File: src/rtl/dsp_i2s_pkg.sv
// Constants and helpers shared by the I2S/TDM transmit and receive datapaths.
package dsp_i2s_pkg;

  localparam int I2S_MODE_LJ  = 0;
  localparam int I2S_MODE_I2S = 1;

  // Width of a frame position counter that covers exactly one frame.
  function automatic int posn_width(input int frame_bits);
    return $clog2(frame_bits);
  endfunction

endpackage

File: src/rtl/i2s_tx_tdm_if.sv
// Frame-wide valid/ready bus carrying CHANNELS samples of WIDTH bits each.
interface i2s_tx_tdm_if #(
  parameter int WIDTH    = 16,
  parameter int CHANNELS = 2
);

  logic [WIDTH*CHANNELS-1:0] in_data;
  logic                      in_valid;
  logic                      in_ready;

  modport master (output in_data, output in_valid, input in_ready);
  modport slave  (input in_data, input in_valid, output in_ready);

endinterface

File: src/rtl/i2s_frame_hold.sv
// One-frame valid/ready holding register, emptied by a pop strobe at frame start.
module i2s_frame_hold #(
  parameter int DW = 32
) (
  input  logic          ck,
  input  logic          rst,
  input  logic [DW-1:0] in_data,
  input  logic          in_valid,
  output logic          in_ready,
  input  logic          pop,
  output logic [DW-1:0] hold_data,
  output logic          full
);

  logic [DW-1:0] hold_q, hold_d;
  logic          full_q, full_d;
  logic          accept;

  // A pop frees the slot in the same cycle, so a refill can land alongside it.
  always_comb begin
    in_ready = !full_q || pop;
    accept   = in_valid && in_ready;
    hold_d   = hold_q;
    full_d   = full_q;
    if (accept) begin
      hold_d = in_data;
      full_d = 1'b1;
    end else if (pop) begin
      full_d = 1'b0;
    end
  end

  always_ff @(posedge ck) begin
    if (rst) begin
      hold_q <= '0;
      full_q <= 1'b0;
    end else begin
      hold_q <= hold_d;
      full_q <= full_d;
    end
  end

  assign hold_data = hold_q;
  assign full      = full_q;

endmodule

File: src/rtl/i2s_tx_tdm.sv
// I2S / left-justified TDM transmitter: buffers one frame ahead and shifts
// samples MSB-first into fixed-width slots, paced by the shared frame counter.
module i2s_tx_tdm
  import dsp_i2s_pkg::*;
#(
  parameter int WIDTH     = 16,
  parameter int CHANNELS  = 2,
  parameter int SLOT_BITS = 32,
  parameter int POSN_W    = 6,
  parameter int I2S_DELAY = I2S_MODE_I2S
) (
  input  logic              ck,
  input  logic              rst,
  input  logic              en,
  input  logic [POSN_W-1:0] frame_posn,
  i2s_tx_tdm_if.slave       in_if,
  output logic              sd,
  output logic              underrun
);

  localparam int FW   = WIDTH * CHANNELS;
  localparam int SB_W = $clog2(SLOT_BITS);
  localparam int KW   = POSN_W - SB_W;

  if (WIDTH > SLOT_BITS || CHANNELS < 2 ||
      POSN_W != posn_width(CHANNELS * SLOT_BITS) ||
      (1 << POSN_W) != CHANNELS * SLOT_BITS) begin : g_bad_cfg
    $error("i2s_tx_tdm: inconsistent WIDTH/CHANNELS/SLOT_BITS/POSN_W");
  end

  logic                 start;
  logic                 full;
  logic [FW-1:0]        hold_data;
  logic [FW-1:0]        load_frame;
  logic [FW-1:0]        src_frame;
  logic [FW-1:0]        cur_q, cur_d;
  logic [KW-1:0]        slot_idx;
  logic [WIDTH-1:0]     samp;
  logic [SLOT_BITS-1:0] slot_word;
  logic [SLOT_BITS-1:0] shreg_q, shreg_d;
  logic                 dly_q, dly_d;
  logic                 sd_q, sd_d;
  logic                 bit_now;

  assign start = en && (frame_posn == '0);

  i2s_frame_hold #(.DW(FW)) u_hold (
    .ck        (ck),
    .rst       (rst),
    .in_data   (in_if.in_data),
    .in_valid  (in_if.in_valid),
    .in_ready  (in_if.in_ready),
    .pop       (start),
    .hold_data (hold_data),
    .full      (full)
  );

  // At p=0 the frame being loaded is used directly so slot 0 needs no extra cycle.
  assign load_frame = full ? hold_data : '0;
  assign src_frame  = start ? load_frame : cur_q;
  assign slot_idx   = frame_posn[POSN_W-1:SB_W];

  always_comb begin
    samp = '0;
    for (int k = 0; k < CHANNELS; k++) begin
      if (slot_idx == KW'(k)) samp = src_frame[k*WIDTH +: WIDTH];
    end
    slot_word = SLOT_BITS'(samp) << (SLOT_BITS - WIDTH);
  end

  always_comb begin
    cur_d   = start ? load_frame : cur_q;
    shreg_d = shreg_q;
    dly_d   = dly_q;
    sd_d    = sd_q;
    bit_now = 1'b0;
    if (en) begin
      if (frame_posn[SB_W-1:0] == '0) begin
        bit_now = slot_word[SLOT_BITS-1];
        shreg_d = slot_word << 1;
      end else begin
        bit_now = shreg_q[SLOT_BITS-1];
        shreg_d = shreg_q << 1;
      end
      if (I2S_DELAY == I2S_MODE_I2S) begin
        sd_d  = dly_q;
        dly_d = bit_now;
      end else begin
        sd_d = bit_now;
      end
    end
  end

  always_ff @(posedge ck) begin
    if (rst) begin
      cur_q   <= '0;
      shreg_q <= '0;
      dly_q   <= 1'b0;
      sd_q    <= 1'b0;
    end else begin
      cur_q   <= cur_d;
      shreg_q <= shreg_d;
      dly_q   <= dly_d;
      sd_q    <= sd_d;
    end
  end

  assign sd       = sd_q;
  assign underrun = start && !full && !rst;

endmodule

File: src/flat_wrapper.sv
// flat-port wrapper written by rule: the top's interface ports become plain ports
module i2s_tx_tdm_flat import dsp_i2s_pkg::*;
#(
  parameter int WIDTH     = 16,
  parameter int CHANNELS  = 2,
  parameter int SLOT_BITS = 32,
  parameter int POSN_W    = 6,
  parameter int I2S_DELAY = I2S_MODE_I2S
)
  (ck, rst, en, frame_posn, sd, underrun, in_if_in_data, in_if_in_valid, in_if_in_ready);
  i2s_tx_tdm_if #(.WIDTH(WIDTH), .CHANNELS(CHANNELS)) in_if_i ();
  input  logic ck;
  input  logic rst;
  input  logic en;
  input  logic [POSN_W-1:0] frame_posn;
  output logic sd;
  output logic underrun;
  input wire logic [$bits(in_if_i.in_data)-1:0] in_if_in_data;
  input wire logic [$bits(in_if_i.in_valid)-1:0] in_if_in_valid;
  output wire logic [$bits(in_if_i.in_ready)-1:0] in_if_in_ready;
  assign in_if_i.in_data = in_if_in_data;
  assign in_if_i.in_valid = in_if_in_valid;
  assign in_if_in_ready = in_if_i.in_ready;
  i2s_tx_tdm #(.WIDTH(WIDTH), .CHANNELS(CHANNELS), .SLOT_BITS(SLOT_BITS), .POSN_W(POSN_W), .I2S_DELAY(I2S_DELAY)) u_core (.ck(ck), .rst(rst), .en(en), .frame_posn(frame_posn), .in_if(in_if_i), .sd(sd), .underrun(underrun));
endmodule
File: config.mk
export PLATFORM = ihp-sg13g2
export DESIGN_NAME = i2s_tx_tdm_flat
export DESIGN_NICKNAME = d
export VERILOG_FILES = /design/src/rtl/dsp_i2s_pkg.sv /design/src/rtl/i2s_tx_tdm_if.sv /design/src/rtl/i2s_frame_hold.sv /design/src/rtl/i2s_tx_tdm.sv /design/src/flat_wrapper.sv
export SDC_FILE = /design/constraint.sdc
export NUM_CORES = 1
export LEC_CHECK = 0
export ABC_AREA = 0
export BUFFER_PORTS_ARGS = -buffer_cell sg13g2_buf_2
export CAP_MARGIN = 20
export CORE_UTILIZATION = 59
export DETAILED_ROUTE_END_ITERATION = 12
export HOLD_SLACK_MARGIN = 0.03
export MAX_ROUTING_LAYER = Metal4
export PLACE_DENSITY = 0.82
export SLEW_MARGIN = 5
export SYNTH_ARGS = -nofsm -noshare
export SYNTH_HDL_FRONTEND = slang
export SYNTH_SLANG_ARGS = --single-unit
File: constraint.sdc
create_clock -name ck -period 1.4 [get_ports ck]
set_clock_uncertainty 0.1 [all_clocks]
set_input_delay 0.07 -clock ck [delete_from_list [all_inputs] [get_ports ck]]
set_output_delay 0.07 -clock ck [all_outputs]
set_load 0.1 [all_outputs]
==> flow_summary.rst, run 1 <==
.. list-table::
   :header-rows: 1

   * - Metric
     - Value
   * - Result of the run
     - complete, but fails checks
   * - Violations in the final reports
     - fanout limit
   * - CP arrival
     - 1.16 ns
   * - Num rows
     - 29
   * - Number of DRC violations after detailed routing
     - 0
   * - Total of max-cap violations
     - 0
   * - Element type at the critical path start
     - input pin
   * - Post-synthesis instance total
     - 458
   * - Post-route non-filler standard cell count
     - 674
   * - Starting DRT DRC Count
     - 423
   * - Number of failing hold endpoints at the final stage
     - 0
   * - Vias in the first global route
     - 4,030
   * - Pwr Density
     - 524 nW/um^2
   * - Library cell used as clock root buffer
     - buf_4
   * - Clock tree from TritonCTS
     - built
   * - CP Capture Type
     - output pin
   * - Largest vdd supply drop
     - 0.00661 V
   * - Metal4 routed wirelength
     - 1.30 mm
   * - Synthesis warning total
     - 1
   * - Slew headroom
     - 85.1%
   * - Slew @ Worst Pin
     - 0.373 ns
   * - Clock Latency Late Sink
     - 0.34 ns
   * - Number of slew-limit violations in the final report
     - 0
   * - Primary FF master, synth
     - dfrbpq_1
   * - Clock input transition at the sequential cells of the worst setup and hold paths
     - 0.03 ns
   * - Filler instances
     - 435
   * - DR WL Metal3
     - 7.02 mm
   * - Worst Path Class, Setup
     - input pin to output pin
   * - Average vias per placed instance
     - 6.05
   * - Residual overflow from global routing
     - 0
   * - Flop and latch count out of synthesis
     - 81
   * - Wire length reported by the detailed router
     - 17.8 mm
   * - Post-route minimum period
     - 1.33 ns
   * - Initial core utilization
     - 62.0%
   * - Required time of the worst setup path
     - 1.23 ns
   * - Post-detailed-placement half-perimeter wirelength
     - 11.1 mm
   * - Proportion of layout cells with a drive suffix above 1
     - 11.1%
   * - Placeable core area
     - 12,500 sq um
   * - Yosys cell types
     - 24
   * - Class of the worst hold path
     - input pin to flop
   * - Achievable frequency
     - 753 MHz
   * - Area of the multi-input gates
     - 3340 sq um
   * - Area growth from synthesis to layout
     - 30.6%
   * - Number of antenna repair diodes
     - 0
   * - Cell count after placement
     - 597
   * - Series of cell instances along the critical path
     - buf_2 -> or3_1 -> or4_1 -> buf_1 -> buf_1 -> nor3_2 -> buf_16
   * - Worst Hold Slack
     - 0.0724 ns
   * - Initial antenna violation count
     - 0
   * - Number of max-fanout violations in the final report
     - 1
   * - Final WS setup
     - 0.0712 ns
   * - Final cell area excluding filler cells
     - 10,100 sq um
   * - Most frequent cells in the layout
     - dfrbpq_1, tiehi, nor2b_1
   * - N_taps
     - 0
   * - Post-Place Cell Area
     - 8880 sq um
   * - Setup-failing EPs final
     - 0
   * - I/O Pins
     - 45
   * - All-layer global routing usage
     - 15.6%
   * - Number of buffers inserted by port buffering
     - 44
   * - Total CTS buffers
     - 17
   * - Biggest cell delay along the critical path
     - 0.23 ns
   * - Remaining antenna violation count
     - 0
   * - Master of the slowest instance on the critical path
     - or4_1
   * - Mapped Area
     - 7730 sq um
   * - Static Leak
     - 0.229 uW
   * - Wire length of the first global-routing pass
     - 27.8 mm
   * - RSZ-0062 raised after global routing
     - false
   * - Routed via count
     - 4,077
   * - Number of H-tree levels
     - 4
   * - CP Max Fanout
     - 8
   * - Chip Height
     - 149 microns
   * - Bufs on Longest Clock Path
     - 2
   * - Pin count of the biggest net entering global routing
     - 17
   * - Mean cell area of the mapped netlist
     - 16.9 sq um
   * - Die span in x
     - 149 microns
   * - Wire length the detailed router placed on Metal2
     - 9.43 mm
   * - Period utilization
     - 94.9%
   * - Total number of nets in the final design
     - 703
   * - Count of TritonRoute iterations in the first routing pass
     - 4
   * - Mean routed wirelength per cell
     - 26.3 microns
   * - Num Clock Sinks
     - 81
   * - Worst setup slack before clock tree synthesis
     - 0.00899 ns
   * - Overall die area
     - 22,300 sq um
   * - Final Wtd Congestion
     - 0.620
   * - Storage cell area
     - 3970 sq um
   * - Crit path top cell by count
     - buf_1
   * - Total Negative Setup Slacks
     - 0 ns
   * - Register area share after synthesis
     - 51.4%
==> per-stage QoR <==
step / util (%) / total power (uW)
2_1_floorplan: - / 3560
3_3_place_gp: 71.2 / 3670
3_5_place_dp: 71.2 / 3680
4_1_cts: 80.9 / 5270
5_1_grt: 81.0 / 5460
6_report: 81.0 / 5290
==> worst paths after layout <==
check	start	to	slack, ns	cells past startpoint
hold reg to reg	u_core.dly_q	u_core.sd	0.20	2
setup reg to reg	u_core.u_hold.full	u_core.cur_q[16]	0.14	5
setup / recovery	frame_posn[4]	underrun	0.07	7
hold / removal	frame_posn[3]	u_core.shreg_q[18]	0.07	5
==> worst max-delay path: cells and delay by family <==
kind	cells	cell delay, ns
simple gates	3	0.59
buf+inv	4	0.49
==> metal layers <==
metal	part of all wire (%)	global-route usage, %
Metal2	53	31.6
Metal3	40	15.1
Metal4	7.3	0.351
Metal5	0	-
==> cell type report <==
type / instances / share of cell area [%]
clock inverter: 15 / 0.809
sequential: 81 / 39.3
inverter: 2 / 0.108
clock buffer: 17 / 3.88
tie: 81 / 5.82
multi-input combinational: 327 / 33.1
timing repair buffer: 151 / 17.0
==> logic make-up (layout without fill, tap and decap cells) <==
group	Yosys count	in the layout	synth area share (%)
and+or+nand+nor	244	244	28.4
DFF	81	81	51.4
AOI/OAI and AO/OA	51	51	7.11
buffers and inverters	49	185	5.52
muxes	32	32	7.51
other	1	81	0.0939
==> flip-flops by register name, indices dropped and copies added (netlist names) <==
signal / flops
u_core.cur_q: 31
u_core.dly_q: 1
u_core.sd: 1
u_core.shreg_q: 15
u_core.u_hold.full: 1
u_core.u_hold.hold_data: 32
==> cells in the mapped netlist, types with 15 or more instances <==
library cell	number	area share (%)
a21oi_1	33	3.9
a221oi_1	15	2.8
buf_1	39	3.7
dfrbpq_1	81	51
mux2_1	32	7.5
nand2_1	36	3.4
nand2b_1	15	1.8
nand3_1	46	5.4
nand3b_1	15	2.5
nor2_1	16	1.5
nor2b_1	79	9.3
nor3_1	32	3.8
==> power breakdown <==
group | switching, uW | internal (uW) | total, uW
sequential | 44.0 | 3230 | 3270
clock | 641 | 894 | 1530
combinational | 224 | 262 | 486
total | 908 | 4390 | 5290
==> repair_timing <==
item                                    in CTS  in global routing
setup buffers                                0                  0
endpoints found under the hold margin       48                  0
hold buffers                                45                  0
resized for setup                            2                  1
endpoints found under the setup margin       1                  1
Note: power is estimated with default switching activity, not from simulation.
==> inputs of run 2 (changes only) <==
Settings changed: SETUP_SLACK_MARGIN set to 0.1.
==> run 2 against run 1 <==
Against the previous run:
- the flow still finishes with violations (fanout limit)
- sequential cell count unchanged
- global-route usage increased by 0.66 points
- clock power about the same
- die area unchanged
- maximum frequency increased by 6.7%
- sequential share of layout area increased by 0.22 points
- cell count increased by 0.30%
- critical path type is now input pin to flop
==> flow_summary.rst, run 2 (same netlist as run 1, synthesis figures left out) <==
.. list-table::
   :header-rows: 1

   * - Metric
     - Value
   * - Result of the run
     - complete, but fails checks
   * - Violations in the final reports
     - fanout limit
   * - Final cell area excluding filler cells
     - 10,000 sq um
   * - Remaining antenna violation count
     - 0
   * - Total number of nets in the final design
     - 705
   * - Post-CTS setup-driven buffer insertion count
     - 0
   * - Worst setup slack before clock tree synthesis
     - 0.0661 ns
   * - Worst Path Class, Setup
     - input pin to flop
   * - Average vias per placed instance
     - 6.15
   * - Biggest cell delay along the critical path
     - 0.41 ns
   * - Clock Latency Late Sink
     - 0.34 ns
   * - Area growth from synthesis to layout
     - 30.0%
   * - Achievable frequency
     - 803 MHz
   * - Number of DRC violations after detailed routing
     - 0
   * - Cell count after placement
     - 606
   * - Setup-failing EPs final
     - 0
   * - Most frequent cells in the layout
     - tiehi, dfrbpq_1, nor2b_1
   * - Die span in x
     - 149 microns
   * - Initial antenna violation count
     - 0
   * - Routed via count
     - 4,157
   * - Most common cell after layout, fill and taps aside
     - tiehi
   * - Required time of the worst setup path
     - 1.51 ns
   * - Post-route minimum period
     - 1.25 ns
   * - Post-detailed-placement half-perimeter wirelength
     - 11.0 mm
   * - Number of buffers inserted by port buffering
     - 44
   * - Number of failing hold endpoints at the final stage
     - 0
   * - Max FFs per register
     - 32
   * - Total Negative Setup Slacks
     - 0 ns
   * - Period utilization
     - 89.0%
   * - Class of the worst hold path
     - input pin to flop
   * - Residual overflow from global routing
     - 0
   * - Bufs on Longest Clock Path
     - 2
   * - Post-route non-filler standard cell count
     - 676
   * - Number of slew-limit violations in the final report
     - 0
   * - Slew @ Worst Pin
     - 0.214 ns
   * - Wire length of the first global-routing pass
     - 28.9 mm
   * - Series of cell instances along the critical path
     - buf_2 -> dlygate4sd3_1 -> buf_2 -> buf_2 -> nand2b_1 -> nand3b_1 -> a221oi_1 -> nor3_1
   * - CP Max Fanout
     - 8
   * - Worst Hold Slack
     - 0.0696 ns
   * - I/O Pins
     - 45
   * - Pin count of the biggest net entering global routing
     - 17
   * - Pwr Density
     - 529 nW/um^2
   * - CP Capture Type
     - flop
   * - N_taps
     - 0
   * - Number of max-fanout violations in the final report
     - 1
   * - All-layer global routing usage
     - 16.3%
   * - Clock input transition at the sequential cells of the worst setup and hold paths
     - 0.03 ns
   * - Starting DRT DRC Count
     - 461
   * - RSZ-0062 raised after global routing
     - false
   * - Post-Place Cell Area
     - 8940 sq um
   * - Count of TritonRoute iterations in the first routing pass
     - 5
   * - Initial core utilization
     - 62.0%
   * - Placeable core area
     - 12,500 sq um
   * - Library cell used as clock root buffer
     - buf_4
   * - Number of H-tree levels
     - 4
   * - Largest vdd supply drop
     - 0.00771 V
   * - Chip Height
     - 149 microns
   * - CP arrival
     - 1.36 ns
   * - Slew headroom
     - 91.4%
   * - Master of the slowest instance on the critical path
     - dlygate4sd3_1
   * - Num Clock Sinks
     - 81
   * - Element type at the critical path start
     - input pin
   * - Num rows
     - 29
   * - Final Wtd Congestion
     - 0.593
   * - Final WS setup
     - 0.154 ns
   * - Number of antenna repair diodes
     - 0
   * - Static Leak
     - 0.228 uW
   * - Proportion of layout cells with a drive suffix above 1
     - 11.2%
   * - Wire length reported by the detailed router
     - 18.4 mm
   * - Crit path top cell by count
     - buf_2
   * - Total CTS buffers
     - 17
   * - Mean routed wirelength per cell
     - 27.2 microns
   * - Vias in the first global route
     - 4,177
   * - Total of max-cap violations
     - 0
   * - Clock tree from TritonCTS
     - built
   * - Overall die area
     - 22,300 sq um
run 2: what timing repair did:
| action | CTS | global route |
|---|---|---|
| setup endpoints to repair | 0 | 7 |
| endpoints found under the hold margin | 44 | 0 |
| hold buffers | 38 | 0 |
| gates resized for setup | 0 | 3 |
run 2: worst max-delay path: cells and delay by family:
family                 cells  cell delay, ns
AO/OA/AOI/OAI              1            0.22
buffers and inverters      4            0.75
AND/OR/NAND/NOR            3            0.32
run 2: final timing paths:
kind,startpoint,end,slack [ns],cells after the start
hold / removal,en,u_core.shreg_q[26],0.07,5
setup / recovery,en,u_core.dly_q,0.15,8
setup reg to reg,u_core.u_hold.full,u_core.cur_q[29],0.17,5
hold reg to reg,u_core.dly_q,u_core.sd,0.20,2
run 2: area by class of cell:
type,count,area (sq um)
Multi-Input combinational cell,327,3330
Sequential cell,81,3970
Fill cell,462,2430
Clock inverter,15,81.6
Tie cell,81,588
Inverter,2,10.9
Clock buffer,17,392
Timing Repair Buffer,153,1670
run 2: stage by stage:
stage,util [%],power (uW)
detailed placement,71.7,3680
global placement,71.7,3670
global route,80.5,5460
finish,80.5,5310
floorplan,-,3560
CTS,80.5,5260
run 2: where the power goes:
group	internal (uW)	switching, uW
sequential	3230	43.5
combinational	252	232
clock	894	659
total	4380	935
run 2: layer usage:
layer,share of wire (%),wire [microns],global-route usage (%),up-vias
Metal2,54,9940,32.8,1950
Metal5,0,0,-,-
Metal4,8.6,1580,1.28,0
Metal1,-,-,-,1971
Metal3,37,6900,15.1,236
==> inputs of run 3 (changes only) <==
Settings changed: PLACE_DENSITY 0.82 to 0.93.
==> run 3 against run 2 <==
Against the previous run:
- the run still ends with fanout limit unresolved
- die area is the same
- setup slack lost 0.017 ns
- core utilization down 0.52 points
- sequential share of layout area rose by 0.24 points
- register-to-register slack lost 0.03 ns
- sequential cell count did not move
- power grew 0.93%
- clock-buffer cell count is the same
- sequential power about the same
- combinational power increased by 2%
- worst hold slack improved by 0.038 ns
- critical path depth decreased by 3
==> flow_summary.rst, run 3 (same netlist as run 1, synthesis figures left out) <==
.. list-table::
   :header-rows: 1

   * - Metric
     - Value
   * - Result of the run
     - complete, but fails checks
   * - Violations in the final reports
     - fanout limit
   * - Starting DRT DRC Count
     - 557
   * - CP Buf/Inv Count
     - 3
   * - Number of slew-limit violations in the final report
     - 0
   * - I/O Pins
     - 45
   * - Count of TritonRoute iterations in the first routing pass
     - 5
   * - Total CTS buffers
     - 17
   * - Num rows
     - 29
   * - Count of cells along the worst register-to-register path
     - 5
   * - Initial antenna violation count
     - 0
   * - CP arrival
     - 1.37 ns
   * - Chip Height
     - 149 microns
   * - Crit path top cell by count
     - buf_1
   * - Residual overflow from global routing
     - 0
   * - Area growth from synthesis to layout
     - 29.1%
   * - Critical register-to-register path endpoint
     - u_core.cur_q[17]
   * - All-layer global routing usage
     - 18.6%
   * - Series of cell instances along the critical path
     - buf_1 -> buf_1 -> buf_2 -> nand3_1 -> a21oi_2
   * - Post-detailed-placement half-perimeter wirelength
     - 11.2 mm
   * - Capture endpoint of the worst hold path
     - u_core.shreg_q[20]
   * - GR Layer Usage Metal2
     - 35.9%
   * - Most frequent cells in the layout
     - dfrbpq_1, tiehi, nor2b_1
   * - Average vias per placed instance
     - 6.72
   * - Final Wtd Congestion
     - 0.637
   * - Pin count of the biggest net entering global routing
     - 17
   * - Wire length reported by the detailed router
     - 21.1 mm
   * - Total of max-cap violations
     - 0
   * - Element type at the critical path start
     - flop
   * - Metal3 Use GR
     - 16.9%
   * - Bufs on Longest Clock Path
     - 2
   * - Achievable frequency
     - 792 MHz
   * - Placeable core area
     - 12,500 sq um
   * - Final cell area excluding filler cells
     - 9980 sq um
   * - Largest vdd supply drop
     - 0.00383 V
   * - Mean routed wirelength per cell
     - 31.7 microns
   * - Vias in the first global route
     - 4,413
   * - Number of H-tree levels
     - 4
   * - Worst setup slack before clock tree synthesis
     - 0.0340 ns
   * - Routed via count
     - 4,477
   * - Remaining antenna violation count
     - 0
   * - Wire length of the first global-routing pass
     - 32.6 mm
   * - Post-Place Cell Area
     - 8880 sq um
   * - Routing layer with the top usage in global route
     - Metal2
   * - Clock Latency Late Sink
     - 0.34 ns
   * - Master of the slowest instance on the critical path
     - dfrbpq_1
   * - RSZ-0062 raised after global routing
     - true
   * - Max FFs per register
     - 32
   * - Clock input transition at the sequential cells of the worst setup and hold paths
     - 0.04 ns
   * - Period utilization
     - 90.2%
   * - Overall die area
     - 22,300 sq um
   * - Static Leak
     - 0.254 uW
   * - Number of cells traversed by the worst hold path
     - 5
   * - Number of max-fanout violations in the final report
     - 1
   * - Class of the worst hold path
     - input pin to flop
   * - Worst Path Class, Setup
     - flop to flop
   * - Critical path's top delay family
     - buffers and inverters
   * - Biggest cell delay along the critical path
     - 0.26 ns
   * - GR Util Metal4
     - 3.63%
   * - Number of antenna repair diodes
     - 0
   * - Die span in x
     - 149 microns
   * - Required time of the worst setup path
     - 1.51 ns
   * - CP Capture Type
     - flop
   * - Total Negative Setup Slacks
     - 0 ns
   * - Final WS setup
     - 0.137 ns
   * - Number of DRC violations after detailed routing
     - 0
   * - Setup-failing EPs final
     - 0
   * - Setup crit start
     - u_core.u_hold.full
   * - Worst Hold Slack
     - 0.108 ns
   * - Library cell used as clock root buffer
     - buf_4
   * - Proportion of layout cells with a drive suffix above 1
     - 11.9%
   * - Slew headroom
     - 89.5%
   * - Storage cell area
     - 3970 sq um
   * - Total number of nets in the final design
     - 695
   * - Minimum setup slack among reg-to-reg paths
     - 0.14 ns
   * - Initial core utilization
     - 62.0%
   * - Area of the multi-input gates
     - 3340 sq um
   * - Number of failing hold endpoints at the final stage
     - 0
   * - Worst flop-to-flop path startpoint
     - u_core.u_hold.full
   * - Filler instances
     - 350
   * - Slew @ Worst Pin
     - 0.263 ns
   * - Pwr Density
     - 537 nW/um^2
   * - Num Clock Sinks
     - 81
   * - Post-route minimum period
     - 1.26 ns
   * - Clock tree from TritonCTS
     - built
   * - Final core utilization
     - 80.0%
   * - N_taps
     - 0
   * - Number of buffers inserted by port buffering
     - 44
   * - Worst Hold Launch
     - frame_posn[3]
   * - CP Max Fanout
     - 8
[run 3: changes by cell type in the layout (fill, tap and decap cells not counted)]
| cell | before | now |
|---|---|---|
| buf_2 | 50 | 51 |
| a21oi_1 | 33 | 32 |
| dfrbpq_2 | 1 | 0 |
| dlygate4sd3_1 | 38 | 37 |
| nand2_1 | 36 | 35 |
| buf_4 | 3 | 4 |
| dfrbpq_1 | 80 | 81 |
| buf_1 | 59 | 48 |
| a21oi_2 | 0 | 1 |
| nand2_2 | 0 | 1 |
[run 3: final cells by class]
| class | count | area share (%) |
|---|---|---|
| sequential | 81 | 39.8 |
| multi-input combinational | 327 | 33.5 |
| timing repair buffer | 143 | 16.0 |
| tie | 81 | 5.89 |
| clock buffer | 17 | 3.93 |
| clock inverter | 15 | 0.818 |
| inverter | 2 | 0.109 |
[run 3: worst reg2reg max path, stage delays in order, from the launching register on]
cell,delay [ns]
dfrbpq_1,0.26
buf_1,0.18
buf_1,0.18
buf_2,0.16
nand3_1,0.14
a21oi_2,0.12
[run 3: how the worst max path moves through the flow]
stage / end / slack, ns / depth (start not counted)
3_5_place_dp: u_core.cur_q[28] / 0.03 / 8
2_1_floorplan: underrun / 0.06 / 6
6_report: u_core.cur_q[17] / 0.14 / 5
4_1_cts: in_if_in_ready / 0.13 / 3
5_1_grt: u_core.cur_q[17] / 0.09 / 5
3_3_place_gp: u_core.u_hold.hold_data[5] / 0.12 / 6
[run 3: routing by layer]
| layer | wire, microns | vias up | part of all wire [%] |
|---|---|---|---|
| Metal3 | 7850 | 430 | 37 |
| Metal5 | 0 | - | 0 |
| Metal2 | 9960 | 2088 | 47 |
| Metal4 | 3320 | 0 | 16 |
| Metal1 | - | 1959 | - |
[run 3: metrics by stage]
| step | total power, uW | instances |
|---|---|---|
| after global placement | 3660 | 596 |
| after floorplan | 3560 | 538 |
| after detailed placement | 3680 | 596 |
| final | 5360 | 666 |
| after CTS | 5250 | 665 |
| after global routing | 5490 | 666 |
[run 3: power by group]
group	switching, uW	internal (uW)	total, uW
Clock	695	896	1590
Sequential	45.5	3230	3270
Combinational	245	250	496
[run 3: repair_timing]
| item | 4_1_cts | 5_1_grt |
|---|---|---|
| resized for setup | 1 | 3 |
| setup buffers | 0 | 1 |
| hold endpoints to repair | 41 | 0 |
| hold buffers | 37 | 0 |
| pin swaps | 0 | 1 |
| setup endpoints to repair | 1 | 8 |
